## config.mk

```make
export PLATFORM = ihp-sg13g2
export DESIGN_NAME = dly_stretch_bank_flat
export DESIGN_NICKNAME = d
export VERILOG_FILES = /design/src/rtl/dly_stretch_bank_if.sv /design/src/rtl/dly_stretch_bank.sv /design/src/flat_wrapper.sv
export SDC_FILE = /design/constraint.sdc
export NUM_CORES = 1
export LEC_CHECK = 0
export BUFFER_PORTS_ARGS = -buffer_cell sg13g2_buf_1
export CORE_UTILIZATION = 64
export DETAILED_ROUTE_END_ITERATION = 16
export HOLD_SLACK_MARGIN = 0.08
export PLACE_DENSITY = 0.94
export SYNTH_ARGS = -nofsm -noshare
export SYNTH_HDL_FRONTEND = slang
export SYNTH_SLANG_ARGS = --single-unit
```

## constraint.sdc

```tcl
create_clock -name clk -period 1.8 [get_ports clk]
set_input_delay 0.09 -clock clk [delete_from_list [all_inputs] [get_ports clk]]
set_output_delay 0.09 -clock clk [all_outputs]
set_load 0.1 [all_outputs]
```

## src/rtl/dly_stretch_bank_if.sv

```systemverilog
// rtl/dly_stretch_bank_if.sv - trigger, config and pulse bundle for dly_stretch_bank
// Purpose: groups the per-channel trigger inputs, configuration fields and pulse
//          outputs of the delay-and-stretch bank.
// Signals: din (NCH), cfg_dly (NCH*DW), cfg_wid (NCH*WW), cfg_retrig (NCH) driven by master;
//          dout, busy, drop (NCH each) driven by slave; veto (1) driven by master
//          only when DLY_VETO_EN is defined.
// Modports: master (trigger/config source), slave (the delay bank).
interface dly_stretch_bank_if #(
    parameter int NCH = 8,
    parameter int DW  = 4,
    parameter int WW  = 4
);
    logic [NCH-1:0]    din;
    logic [NCH*DW-1:0] cfg_dly;
    logic [NCH*WW-1:0] cfg_wid;
    logic [NCH-1:0]    cfg_retrig;
    logic [NCH-1:0]    dout;
    logic [NCH-1:0]    busy;
    logic [NCH-1:0]    drop;
`ifdef DLY_VETO_EN
    logic              veto;

    modport master (output din, cfg_dly, cfg_wid, cfg_retrig, veto,
                    input  dout, busy, drop);
    modport slave  (input  din, cfg_dly, cfg_wid, cfg_retrig, veto,
                    output dout, busy, drop);
`else
    modport master (output din, cfg_dly, cfg_wid, cfg_retrig,
                    input  dout, busy, drop);
    modport slave  (input  din, cfg_dly, cfg_wid, cfg_retrig,
                    output dout, busy, drop);
`endif
endinterface

```

## src/rtl/dly_stretch_bank.sv

```systemverilog
// rtl/dly_stretch_bank.sv - multi-channel programmable delay-and-stretch line
// Purpose: per channel, synchronise the raw trigger, detect its rising edge, wait a
//          programmable delay, then emit a pulse of programmable width. Optional
//          retrigger extension and drop reporting.
// Ports:   clk   - system clock, posedge
//          rst_n - asynchronous active-low reset, release synchronised internally
//          bus   - dly_stretch_bank_if.slave: din/cfg_dly/cfg_wid/cfg_retrig in,
//                  dout/busy/drop out (all registered)
// Option:  DLY_VETO_EN - adds bus.veto; edges detected while veto=1 are discarded silently.
module dly_stretch_bank #(
    parameter int NCH  = 8,
    parameter int DW   = 4,
    parameter int WW   = 4,
    parameter int SYNC = 2
) (
    input logic               clk,
    input logic               rst_n,
    dly_stretch_bank_if.slave bus
);
    localparam int CW  = (DW > WW) ? DW : WW;
    localparam int WCW = $clog2(SYNC + 2);

    typedef enum logic [1:0] {
        ST_IDLE    = 2'd0,
        ST_DELAY   = 2'd1,
        ST_STRETCH = 2'd2
    } state_t;

    logic [1:0]     rst_pipe_q;
    logic [WCW-1:0] warm_q;
    logic [NCH-1:0] sync_q [SYNC];
    logic [NCH-1:0] s_q;
    state_t         state_q [NCH];
    logic [CW-1:0]  cnt_q [NCH];
    logic [WW-1:0]  widm1_q [NCH];
    logic [NCH-1:0] retrig_q;
    logic [NCH-1:0] dout_q;
    logic [NCH-1:0] busy_q;
    logic [NCH-1:0] drop_q;
    logic           run;
    logic           warm;
    logic [NCH-1:0] edge_acc;

    // A width of 0 is treated as 1, so the stored count is max(wid,1)-1.
    function automatic logic [WW-1:0] wid_m1(input logic [WW-1:0] w);
        return (w == '0) ? '0 : w - 1'b1;
    endfunction

    assign run  = rst_pipe_q[1];
    // Edges are ignored until the synchroniser and its delayed copy hold real
    // post-reset samples; a level held high across reset must not look like an edge.
    assign warm = (warm_q == WCW'(SYNC + 1));

    always_comb begin
        edge_acc = sync_q[SYNC-1] & ~s_q & {NCH{warm}};
`ifdef DLY_VETO_EN
        edge_acc = edge_acc & ~{NCH{bus.veto}};
`endif
    end

    // Reset release pipeline, warm-up counter and input synchroniser.
    always_ff @(posedge clk or negedge rst_n) begin
        if (!rst_n) begin
            rst_pipe_q <= '0;
            warm_q     <= '0;
            s_q        <= '0;
            for (int k = 0; k < SYNC; k++) begin
                sync_q[k] <= '0;
            end
        end else begin
            rst_pipe_q <= {rst_pipe_q[0], 1'b1};
            if (run && !warm) begin
                warm_q <= warm_q + 1'b1;
            end
            sync_q[0] <= bus.din;
            for (int k = 1; k < SYNC; k++) begin
                sync_q[k] <= sync_q[k-1];
            end
            s_q <= sync_q[SYNC-1];
        end
    end

    // Per-channel IDLE/DELAY/STRETCH machines with registered outputs.
    always_ff @(posedge clk or negedge rst_n) begin
        if (!rst_n) begin
            for (int i = 0; i < NCH; i++) begin
                state_q[i] <= ST_IDLE;
                cnt_q[i]   <= '0;
                widm1_q[i] <= '0;
            end
            retrig_q <= '0;
            dout_q   <= '0;
            busy_q   <= '0;
            drop_q   <= '0;
        end else begin
            drop_q <= '0;
            if (run) begin
                for (int i = 0; i < NCH; i++) begin
                    case (state_q[i])
                        ST_IDLE: begin
                            if (edge_acc[i]) begin
                                // Configuration is frozen here for the whole pulse.
                                widm1_q[i]  <= wid_m1(bus.cfg_wid[i*WW +: WW]);
                                retrig_q[i] <= bus.cfg_retrig[i];
                                busy_q[i]   <= 1'b1;
                                if (bus.cfg_dly[i*DW +: DW] != '0) begin
                                    state_q[i] <= ST_DELAY;
                                    cnt_q[i]   <= CW'(bus.cfg_dly[i*DW +: DW] - 1'b1);
                                end else begin
                                    state_q[i] <= ST_STRETCH;
                                    cnt_q[i]   <= CW'(wid_m1(bus.cfg_wid[i*WW +: WW]));
                                    dout_q[i]  <= 1'b1;
                                end
                            end
                        end
                        ST_DELAY: begin
                            drop_q[i] <= edge_acc[i];
                            if (cnt_q[i] == '0) begin
                                state_q[i] <= ST_STRETCH;
                                cnt_q[i]   <= CW'(widm1_q[i]);
                                dout_q[i]  <= 1'b1;
                            end else begin
                                cnt_q[i] <= cnt_q[i] - 1'b1;
                            end
                        end
                        ST_STRETCH: begin
                            if (edge_acc[i] && retrig_q[i]) begin
                                cnt_q[i] <= CW'(widm1_q[i]);
                            end else begin
                                // A non-retriggerable edge, even on the last cycle,
                                // is reported and never starts a back-to-back pulse.
                                drop_q[i] <= edge_acc[i];
                                if (cnt_q[i] == '0) begin
                                    state_q[i] <= ST_IDLE;
                                    dout_q[i]  <= 1'b0;
                                    busy_q[i]  <= 1'b0;
                                end else begin
                                    cnt_q[i] <= cnt_q[i] - 1'b1;
                                end
                            end
                        end
                        default: begin
                            state_q[i] <= ST_IDLE;
                            dout_q[i]  <= 1'b0;
                            busy_q[i]  <= 1'b0;
                        end
                    endcase
                end
            end
        end
    end

    assign bus.dout = dout_q;
    assign bus.busy = busy_q;
    assign bus.drop = drop_q;
endmodule

```

## src/flat_wrapper.sv

```systemverilog
// flat-port wrapper written by rule: the top's interface ports become plain ports
module dly_stretch_bank_flat 
#(
    parameter int NCH  = 8,
    parameter int DW   = 4,
    parameter int WW   = 4,
    parameter int SYNC = 2
)
  (clk, rst_n, bus_din, bus_cfg_dly, bus_cfg_wid, bus_cfg_retrig, bus_dout, bus_busy, bus_drop);
  dly_stretch_bank_if #(.NCH(NCH), .DW(DW), .WW(WW)) bus_i ();
  input logic clk;
  input logic rst_n;
  input wire logic [$bits(bus_i.din)-1:0] bus_din;
  input wire logic [$bits(bus_i.cfg_dly)-1:0] bus_cfg_dly;
  input wire logic [$bits(bus_i.cfg_wid)-1:0] bus_cfg_wid;
  input wire logic [$bits(bus_i.cfg_retrig)-1:0] bus_cfg_retrig;
  output wire logic [$bits(bus_i.dout)-1:0] bus_dout;
  output wire logic [$bits(bus_i.busy)-1:0] bus_busy;
  output wire logic [$bits(bus_i.drop)-1:0] bus_drop;
  assign bus_i.din = bus_din;
  assign bus_i.cfg_dly = bus_cfg_dly;
  assign bus_i.cfg_wid = bus_cfg_wid;
  assign bus_i.cfg_retrig = bus_cfg_retrig;
  assign bus_dout = bus_i.dout;
  assign bus_busy = bus_i.busy;
  assign bus_drop = bus_i.drop;
  dly_stretch_bank #(.NCH(NCH), .DW(DW), .WW(WW), .SYNC(SYNC)) u_core (.clk(clk), .rst_n(rst_n), .bus(bus_i));
endmodule
```

# [Word-level counts from Yosys, hierarchy flattened]
# Cells that the tools add are included.
[word_totals] inputBits=82 out_inout_bits=24 wordCells=430 mem_bits_rw=0 regBits=140 romBits=0 memories=0 latch_bits=0
[op_classes] reduce_logical=90 div=0 shifts=0 n_mul=0 addsub=25 bitwise=11 eq_ne=65 magnitude_cmp=0 mux=185
[ops] operator="4-bit 2-to-1 mux" count=48
[ops] operator="4-bit one-hot mux with 3 select lines" count=8
[ops] operator="4-bit by 1-bit subtractor with 4-bit output (second input constant)" count=24
[ops] operator="2-bit 2-to-1 mux" count=40
[ops] operator="5-bit AND reduction" count=16
[ops] operator="4-bit zero test" count=16
[ops] operator="1-bit 2-to-1 mux" count=56
[ops] operator="2-bit by 1-bit inequality test with 1-bit output (second input constant)" count=24
[ops] operator="1-bit one-hot mux with 3 select lines" count=16
[ops] operator="2-bit one-hot mux with 3 select lines" count=8
[ops] operator="6-bit AND reduction" count=8
[ops] operator="2-bit inequality test (second input constant)" count=16
[ops] operator="4-bit AND reduction" count=8
[ops] operator="4-bit nonzero test" count=8
[ops] operator="3-bit inequality test (second input constant)" count=8
[ops] operator="3-bit AND reduction" count=8
[ops] operator="3-bit nonzero test" count=8
[ops] operator="2-bit == test (second input constant)" count=9
[ops] operator="8-bit bitwise AND" count=2
[ops] operator="2-bit by 1-bit == test with 1-bit output (second input constant)" count=8
[ops] operator="2-bit zero test" count=8
[ops] operator="1-bit one-hot mux with 2 select lines" count=8
[ops] operator="1-bit logical AND" count=9
[ops] operator="8-bit 2-to-1 mux" count=1
[ops] operator="other kinds (4)" count=11

# [Logic depth before layout (Yosys ltp)]
# Gate-level depths: netlist (run 1).
[depth] ltp_word=7 mapped_depth=10 ltp_nobuf=6

# [Worst setup path before layout (run 1)]
# No wires, ideal clock.
[synth_timing] path_type="register to register" startpoint="register u_core.warm_q[0]" endpoint="register u_core.cnt_q[11] in the netlist's numbering" required_ns=1.671 setup_slack_ns=0.610 setup_ns=0.129 t_arrival_ns=1.061 stages_incl_launch_ff=10 path_buffers=3 period_less_slack_ns=1.190 path_cell_list="dfrbpq_1 and2_1 buf_2 nand3_1 buf_2 a21o_1 a21o_1 buf_1 or2_1 o21ai_1"
[synth_between] elab_chain_cells=5 word_cells_on_any_way=8 classes_between="3 x eq/ne; 2 x mux; 1 x bitwise; 2 x reduce/logical"
[synth_rtl] element="start: declaration" line_no="dly_stretch_bank.sv:30" text="logic [WCW-1:0] warm_q;"
[synth_rtl] element="start signal: assignment" line_no="dly_stretch_bank.sv:73" text="warm_q <= warm_q + 1'b1;"
[synth_rtl] element="2-bit == test *" line_no="dly_stretch_bank.sv:52" text="assign warm = (warm_q == WCW'(SYNC + 1));"
[synth_rtl] element="8-bit bitwise AND *" line_no="dly_stretch_bank.sv:55" text="edge_acc = sync_q[SYNC-1] & ~s_q & {NCH{warm}};"
[synth_rtl] element="1-bit logical AND" line_no="dly_stretch_bank.sv:127" text="if (edge_acc[i] && retrig_q[i]) begin"
[synth_rtl] element="3-bit inequality test (no source line) / 4-bit 2-to-1 mux (equally long branches)"
[synth_rtl] element="4-bit AND reduction (no source line) / 4-bit one-hot mux with 3 select lines (equally long branches)"
[synth_rtl] element="end signal: indexed assignment" line_no="dly_stretch_bank.sv:123" text="cnt_q[i] <= cnt_q[i] - 1'b1;"
[synth_rtl] element="end signal: indexed assignment" line_no="dly_stretch_bank.sv:128" text="cnt_q[i] <= CW'(widm1_q[i]);"
[synth_rtl] element="end signal: indexed assignment" line_no="dly_stretch_bank.sv:138" text="cnt_q[i] <= cnt_q[i] - 1'b1;"
[synth_rtl] element="end: declaration" line_no="dly_stretch_bank.sv:34" text="logic [CW-1:0] cnt_q [NCH];"
# Every way passes the cells marked *; elsewhere a longest branch is shown, timed or not.
# A chain may end at the register's enable or synchronous reset.

# [Worst setup path in the final report (run 1)]
[layout_timing] startpoint="register u_core.warm_q[0]" endpoint="register u_core.cnt_q[8] in the netlist's numbering"
# The elaborated chain is that of the path after synthesis.

==> reports/summary.txt, run 1 <==
Status = complete, but fails checks
Failing checks = max-fanout violations
Yosys warns = 1
Simple-gate share of the synthesized area = 24.3%
N_diodes = 0
CP top delay family = compound AO/OA/AOI/OAI gates
Postcts setup bufs = 0
Hold path depth = 3
Total gr overflow = 0
Final Max Tran Viols = 0
Sink Count = 140
Arr. time, crit path = 1.88 ns
Post-Syn Area = 15100 µm²
Top FF cell, synth = dfrbpq_1
Worst-path cell chain = and2_1, buf_1, nand3_1, a21o_1, a21o_1, o21ai_1, o21ai_1
Dpl hpwl = 20800 µm
P&R area growth vs syn = 18.3%
# DRC = 0
Crit path buf inv count = 1
Synth top area cells = dfrbpq_1, o21ai_1, mux2_1, a21oi_1, nand2_1
Commonest cells in the netlist = dfrbpq_1, o21ai_1, nand2_1, nor2_1, a21oi_1
CP Class = register to register
Core ar. = 23200 µm²
Leakage = 0.479 µW
Crit Path Max Fanout = 8
Crit path depth = 7
GR peak layer = Metal2
Number of buffers created by CTS = 49
Placer congestion estimate = 0.543
Post-synthesis mux area share = 6.61%
Via count = 7903
Setup Skew = 0.00627 ns
CTS H-tree depth = 5
Routed Metal2 length = 16400 µm
Synthesized area per cell = 15.3 µm²
Antenna-violating nets left = 0
Post-synthesis cell count = 988
CP max-delay cell = nand3_1
Hold WC Path Type = input port to register
Dpl cells = 1071
Die Area = 35600 µm²
Port Buffers = 105
Hold Vio Cnt, Final = 0
Xor/xnor share of the synthesized area = 1.54%
Largest net degree at the start of global routing = 17
Die Height = 189 µm
CP peak stage delay = 0.29 ns
Number of distinct library cells after synthesis = 34
Fraction of layout cells with a size suffix above 1 = 5.63%
PD cells = 807 nW/µm²
First-iteration detailed-routing DRC count = 695
Reg2reg path depth = 7
Metal4 Use GR = 0.226%
Metal2 usage = 31.2%
#FFs+latches synth = 140
Num rows = 40
Dominant cell type by area after synthesis = dfrbpq_1
Metal4 WL post-DR = 1870 µm
Worst IR Drop VDD = 11.4 mV
Finished Layout Cells = 1173
Die Wd = 189 µm
Register share of total power = 44.7%
DR WL Metal3 = 12200 µm
Switching Fraction = 30.4%
Post-synthesis compound-gate area fraction = 16.4%
Routed wire length = 30500 µm
Main combinational cell family by area after synthesis = simple AND/OR/NAND/NOR gates
Fin crit period = 1.64 ns
Max-fanout violation count = 1
Max_cap viols = 0
Syn_nets = 1070
Clock root cell = buf_8
Share of the yosys chip area belonging to registers = 45.4%
Least-Margin Pin Slew = 0.440 ns
Final nets = 1245
Gr usage total = 11.4%
Internal = 10000 µW
Unrepaired setup endpoints after global routing = no
Final Cycle Share = 91.0%
Drt wl/cell = 26.0 µm
Achievable Freq = 0.610 GHz
Clock-pin slew on the worst setup and hold paths = 0.02 ns
Vias in the first global route = 7539
Top Ports = 106
Comb pwr share = 28.9%
CTS tree = done
Vias per inst = 6.74
Antenna violations before repair = 0
First-pass DRT Iterations = 5
Count leader, synth = dfrbpq_1
Starting Density = 65.3%
Crit path launch type = register
Clk pwr share = 26.4%
Sw power = 4380 µW
Grt Metal3 use = 16.0%
Max transition margin = 82.5%
Worst EP required = 2.04 ns
Clock insertion delay at the later pin of the skew report = 0.37 ns
Number of setup violations in the final report = 0
Top cell type's share of synthesized area = 45.4%
CTS max path bufs = 3
Tapcells = 0
First-pass GRT wire length = 48500 µm
Crit path capture type = register
Setup_tns = 0 ns
cell usage in the layout (no fill, tap or decap):
cell type,synthesis,layout
buf_1,51,157
dfrbpq_1,140,140
o21ai_1,122,122
nand2_1,73,73
nor2_1,73,73
a21oi_1,64,64
nor2b_1,57,57
nor3_1,54,54
mux2_1,54,54
inv_1,41,53
dlygate4sd3_1,0,41
buf_8,1,33
nand2b_1,32,32
nand3_1,31,31
a21o_1,22,22
and2_1,21,21
a22oi_1,20,20
or2_1,18,18
a221oi_1,17,17
buf_16,0,16
nor4_1,12,12
or3_1,9,9
xnor2_1,8,8
xor2_1,8,8
and3_1,7,7
nor4_2,7,7
nand3b_1,5,5
or4_1,4,4
nand4_1,4,4
a21oi_2,3,3
buf_2,21,3
nand2_2,2,2
nor2b_2,1,1
mux2_2,1,1
tiehi,1,1
stage by stage:
step	util, %	instance area (µm²)	total power, µW	hold slack (ns)	worst slack, ns
2_1_floorplan	-	15100	9650	0.122	0.610
3_3_place_gp	67.6	15600	10300	0.174	0.273
3_5_place_dp	67.6	15600	10400	0.174	0.201
4_1_cts	77.2	17900	14400	0.0850	0.153
5_1_grt	77.2	17900	15100	0.0822	0.0387
6_report	77.2	17900	14400	0.103	0.162
power by group through the flow:
stage / Sequential (µW) / Combinational [µW] / Clock [µW]
global route: 6560 / 4560 / 3970
global placement: 6430 / 3850 / 0
CTS: 6440 / 4100 / 3810
detailed placement: 6460 / 3980 / 0
floorplan: 6710 / 2930 / 0
finish: 6450 / 4170 / 3810
worst paths after layout:
path	start	to	slack, ns
setup / recovery	u_core.warm_q[0]	u_core.cnt_q[8]	0.16
hold / removal	bus_cfg_wid[10]	u_core.widm1_q[22]	0.10
setup reg to reg	u_core.warm_q[0]	u_core.cnt_q[8]	0.16
hold reg to reg	u_core.sync_q[11]	u_core.sync_q[3]	0.19
max in group asynchronous	rst_n	u_core.sync_q[4]	1.15
min in group asynchronous	rst_n	u_core.bus.drop[5]	0.12
registers in the layout, summed over array words and instances, names as in the netlist:
signal and count:
u_core.bus.dout 8, u_core.rst_pipe_q 2, u_core.s_q 8, u_core.cnt_q 32, u_core.warm_q 2, u_core.sync_q 16
u_core.bus.drop 8, u_core.bus.busy 8, u_core.widm1_q 32, u_core.state_q 16, u_core.retrig_q 8
repair_timing:
item / in CTS / in global routing
gates resized for setup: 0 / 0
hold endpoints to repair: 41 / 0
hold buffers: 41 / 0
endpoints found under the setup margin: 0 / 0
cell families (layout without fill, tap and decap cells):
group                  Yosys count  count (layout)
AO/OA/AOI/OAI                  248             248
XOR/XNOR                        16              16
buffers and inverters          118             303
flip-flops                     140             140
multiplexers                    55              55
other                            1               1
AND/OR/NAND/NOR                410             410
layer usage:
| layer | vias to the layer above | part of all wire [%] |
|---|---|---|
| Metal1 | 3896 | - |
| Metal2 | 3634 | 54 |
| Metal3 | 368 | 40 |
| Metal4 | 5 | 6.1 |
| Metal5 | - | 0.075 |
area by class of cell:
| type | count | area (µm²) |
|---|---|---|
| flip-flops and latches | 140 | 6860 |
| tie cells | 1 | 7.26 |
| clock inverters | 12 | 65.3 |
| fillers | 896 | 5270 |
| clock buffers | 49 | 1500 |
| inverters | 41 | 223 |
| repair buffers | 201 | 1840 |
| multi-input cells | 729 | 7380 |
worst reg2reg max path: stages, from the launching register on:
cell	delay, ns
dfrbpq_1	0.23
and2_1	0.23
buf_1	0.20
nand3_1	0.29
a21o_1	0.17
a21o_1	0.18
o21ai_1	0.14
o21ai_1	0.07
Power figures use the tool's default switching activity.
==> inputs of run 2 (changes only) <==
Settings changed: CELL_PAD_IN_SITES_DETAIL_PLACEMENT set to 0, CELL_PAD_IN_SITES_GLOBAL_PLACEMENT set to 1, CORE_UTILIZATION 64 to 50, CTS_CLUSTER_DIAMETER set to 80, PLACE_DENSITY 0.94 to 0.93.
==> run 2 against run 1 <==
The run still ends with max-fanout violations unresolved. Combinational power decreased by 3%. Total power decreased by 1.1%. Worst hold slack got worse by 0.0059 ns. Utilization decreased by 16 points. Critical path type unchanged.
==> reports/summary.txt, run 2 (same netlist as run 1, synthesis figures left out) <==
Sink Count = 140
Hold WC Path Type = input port to register
First-pass GRT wire length = 46100 µm
Total gr overflow = 0
Port Buffers = 105
Final Cycle Share = 87.1%
Die Area = 43600 µm²
Commonest non-fill, non-tap cell in the layout = buf_1
Setup Skew = 0.00772 ns
Placer congestion estimate = 0.514
Unrepaired setup endpoints after global routing = no
Die Height = 209 µm
First-pass DRT Iterations = 4
Max transition margin = 80.0%
Hold path depth = 3
PD cells = 794 nW/µm²
Via count = 7404
Antenna violations before repair = 0
Min-Delay Endpoint = u_core.widm1_q[30]
Final nets = 1251
Starting Density = 51.3%
Fraction of layout cells with a size suffix above 1 = 5.68%
Reg2reg path depth = 7
Status = complete, but fails checks
Routed wire length = 28300 µm
N_diodes = 0
CTS max path bufs = 3
Failing checks = max-fanout violations
Clock-pin slew on the worst setup and hold paths = 0.02 ns
CTS H-tree depth = 5
Reg2reg start = u_core.warm_q[0]
Crit Path Max Fanout = 8
Dpl hpwl = 21000 µm
CTS Hold Bufs = 45
Most frequent cells in the layout = buf_1, dfrbpq_1, o21ai_1
First-iteration detailed-routing DRC count = 512
Least-Margin Pin Slew = 0.502 ns
Largest net degree at the start of global routing = 17
Leakage = 0.844 µW
Max_cap viols = 0
Crit path capture type = register
Worst EP required = 2.05 ns
Vias per inst = 6.28
Number of buffers created by CTS = 49
Crit path launch type = register
Hold Vio Cnt, Final = 0
Tapcells = 0
Num rows = 45
Worst R2R End = u_core.cnt_q[10]
HP Start = bus_cfg_wid[2]
Arr. time, crit path = 1.81 ns
Top Ports = 106
P&R area growth vs syn = 18.9%
Largest regs = u_core.cnt_q x32, u_core.widm1_q x32
Core ar. = 29500 µm²
Reg-to-reg setup timing slack = 0.23 ns
Clock root cell = buf_8
Antenna-violating nets left = 0
Setup_tns = 0 ns
Gr usage total = 8.65%
Fin crit period = 1.57 ns
Clock insertion delay at the later pin of the skew report = 0.37 ns
CTS tree = done
Achievable Freq = 0.638 GHz
Die Wd = 209 µm
Vias in the first global route = 7540
Final Max Tran Viols = 0
Total power = 14300 µW
Number of setup violations in the final report = 0
CTS resizes = 0
Postcts setup bufs = 0
Drt wl/cell = 24.0 µm
Max-fanout violation count = 1
# DRC = 0
CP Class = register to register
Worst IR Drop VDD = 6.88 mV
==> run 2: cell count changes in the layout (fill, tap and decap cells not counted) <==
cell,change
buf_2,+1
dlygate4sd3_1,+5
==> run 2: power by group <==
group	total [µW]	internal (µW)	switching [µW]
Sequential	6460	5770	692
Clock	3760	2650	1110
Combinational	4050	1630	2420
==> run 2: critical path: stages (launching register included) <==
cell and delay (ns):
dfrbpq_1 0.22, and2_1 0.22, buf_2 0.17, nand3_1 0.29, o21ai_1 0.25, a221oi_1 0.12
o21ai_1 0.07, mux2_1 0.11
==> run 2: worst max path at each step <==
stage	from	to	slack (ns)	cells past startpoint
global placement	u_core.warm_q[0]	u_core.cnt_q[8]	0.34	7
floorplan	u_core.warm_q[0]	u_core.cnt_q[11]	0.61	9
detailed placement	u_core.warm_q[0]	u_core.cnt_q[11]	0.28	7
global route	u_core.warm_q[0]	u_core.cnt_q[10]	0.06	7
CTS	u_core.warm_q[0]	u_core.cnt_q[10]	0.24	7
finish	u_core.warm_q[0]	u_core.cnt_q[10]	0.23	7
==> run 2: metrics by stage <==
step           cell area (µm²)  worst slack, ns  std cells  utilization (%)  hold slack [ns]
2_1_floorplan            15100            0.610        988                -            0.122
3_3_place_gp             15600            0.341       1072             53.1            0.174
3_5_place_dp             15600            0.277       1072             53.1            0.174
4_1_cts                  18000            0.241       1178             60.9           0.0802
5_1_grt                  18000           0.0645       1179             61.0           0.0849
6_report                 18000            0.233       1179             61.0           0.0971
==> run 2: final cells by class <==
type                    count  area [µm²]
clock buffers              49        1500
tie cells                   1        7.26
multi-input cells         729        7380
repair buffers            207        1930
flip-flops and latches    140        6860
clock inverters            12        65.3
fillers                  1523       11500
inverters                  41         223
==> run 2: per-layer routing <==
metal   vias up  routed length (µm)  track usage, %
Metal1     3908                   -               -
Metal2     3372               15300            21.8
Metal3      124               12400            13.6
Metal4        0                 582           0.101
Metal5        -                   0               0
==> inputs of run 3 (changes only) <==
Clock period 1.8 ns to 1.95 ns, I/O delays scaled along.
==> run 3 against run 2 <==
The flow still finishes with violations (max-fanout violations). Setup slack better by 0.12 ns. First-iteration DRC count decreased by 12%. Fmax fell by 1.8%. Largest power group unchanged.
==> reports/summary.txt, run 3 (same netlist as run 1, synthesis figures left out) <==
Status = complete, but fails checks
Failing checks = max-fanout violations
Hold Vio Cnt, Final = 0
Most frequent cells in the layout = buf_1, dfrbpq_1, o21ai_1
CP max-delay cell = nand3_1
Routed wire length = 28600 µm
Max_cap viols = 0
Achievable Freq = 0.626 GHz
Clock insertion delay at the later pin of the skew report = 0.38 ns
Largest net degree at the start of global routing = 17
Placer congestion estimate = 0.514
Drt wl/cell = 24.4 µm
Crit. Startpoint = u_core.warm_q[0]
Port Buffers = 105
Dpl hpwl = 21000 µm
CTS max path bufs = 3
Least-Margin Pin Slew = 0.512 ns
Vias in the first global route = 7469
Arr. time, crit path = 1.84 ns
Worst-path cell chain = and2_1, buf_1, nand3_1, o21ai_1, a22oi_1, or2_1, o21ai_1
Crit path depth = 7
Number of buffers created by CTS = 49
Via count = 7400
Tapcells = 0
Largest regs = u_core.cnt_q x32, u_core.widm1_q x32
N_diodes = 0
Die Area = 43600 µm²
Crit Path Max Fanout = 8
Die Wd = 209 µm
Clock root cell = buf_8
Crit path capture type = register
Crit path launch type = register
Final Max Tran Viols = 0
Reg2reg start = u_core.warm_q[0]
Commonest non-fill, non-tap cell in the layout = buf_1
Final nets = 1245
Setup_tns = 0 ns
CP top delay family = simple AND/OR/NAND/NOR gates
First-pass DRT Iterations = 5
First-pass GRT wire length = 46200 µm
Reg-to-reg setup timing slack = 0.35 ns
Fin Hold WS = 0.0964 ns
CTS H-tree depth = 5
PD cells = 736 nW/µm²
Max-fanout violation count = 1
Worst IR Drop VDD = 9.52 mV
Hold WC Path Type = input port to register
Most used cell, CP = o21ai_1
Fraction of layout cells with a size suffix above 1 = 5.71%
Max transition margin = 79.6%
Final Cycle Share = 81.9%
Antenna-violating nets left = 0
Metal4 WL post-DR = 780 µm
Clock-pin slew on the worst setup and hold paths = 0.02 ns
Top Ports = 106
Routed Metal2 length = 15300 µm
Reg2reg path depth = 7
Sink Count = 140
# DRC = 0
CP peak stage delay = 0.31 ns
CP Class = register to register
Total gr overflow = 0
Gr usage total = 8.71%
Leakage = 0.841 µW
Postcts setup bufs = 0
Num rows = 45
First-iteration detailed-routing DRC count = 450
Starting Density = 51.3%
Vias per inst = 6.31
Number of setup violations in the final report = 0
Core ar. = 29500 µm²
Fin crit period = 1.60 ns
Die Height = 209 µm
CTS tree = done
HP Start = bus_cfg_wid[2]
Worst R2R End = u_core.cnt_q[11]
Worst EP required = 2.19 ns
Setup Skew = 0.0178 ns
Unrepaired setup endpoints after global routing = no
DR WL Metal3 = 12400 µm
Crit path buf inv count = 1
Crit path to = u_core.cnt_q[11]
P&R area growth vs syn = 18.6%
Antenna violations before repair = 0
run 3: power by group:
group,switching (µW),internal [µW],total (µW)
clock,1030,2450,3480
combinational,2260,1510,3770
sequential,619,5330,5950
run 3: how the worst min path moves through the flow:
stage | cells past startpoint | to | slack, ns
5_1_grt | 3 | u_core.widm1_q[26] | 0.08
3_5_place_dp | 1 | u_core.sync_q[14] | 0.18
2_1_floorplan | 0 | u_core.sync_q[10] | 0.13
3_3_place_gp | 1 | u_core.sync_q[11] | 0.18
6_report | 5 | u_core.widm1_q[29] | 0.1
4_1_cts | 5 | u_core.widm1_q[29] | 0.08
run 3: per-stage QoR:
step / total power, µW / cells / area [µm²] / util, % / setup slack, ns
detailed placement: 9640 / 1067 / 15600 / 53.0 / 0.352
global route: 13900 / 1173 / 17900 / 60.8 / 0.170
floorplan: 8910 / 988 / 15100 / - / 0.760
finish: 13200 / 1173 / 17900 / 60.8 / 0.354
CTS: 13200 / 1173 / 17900 / 60.8 / 0.345
global placement: 9560 / 1067 / 15600 / 53.0 / 0.406
run 3: area by class of cell:
| cell class | count | area [µm²] |
|---|---|---|
| fill | 1544 | 11600 |
| multi-input combinational | 729 | 7380 |
| sequential | 140 | 6860 |
| timing repair buffer | 201 | 1880 |
| clock buffer | 49 | 1500 |
| inverter | 41 | 223 |
| clock inverter | 12 | 65.3 |
| tie | 1 | 7.26 |
run 3: per-layer routing:
layer,track usage (%),share of wire (%),vias up
Metal3,13.6,44,169
Metal2,22.2,54,3339
Metal4,0.0604,2.7,2
Metal5,0,0.0035,-
Metal1,-,-,3890
run 3: timing repair:
action                    4_1_cts  5_1_grt
hold endpoints to repair       43        0
hold buffers                   45        0
gates resized for setup         0        0
run 3: worst reg2reg max path, stage delays in order, from the launching register on:
cell and delay (ns):
dfrbpq_1 0.22, and2_1 0.21, buf_1 0.19, nand3_1 0.31, o21ai_1 0.24, a22oi_1 0.13, or2_1 0.12, o21ai_1 0.04
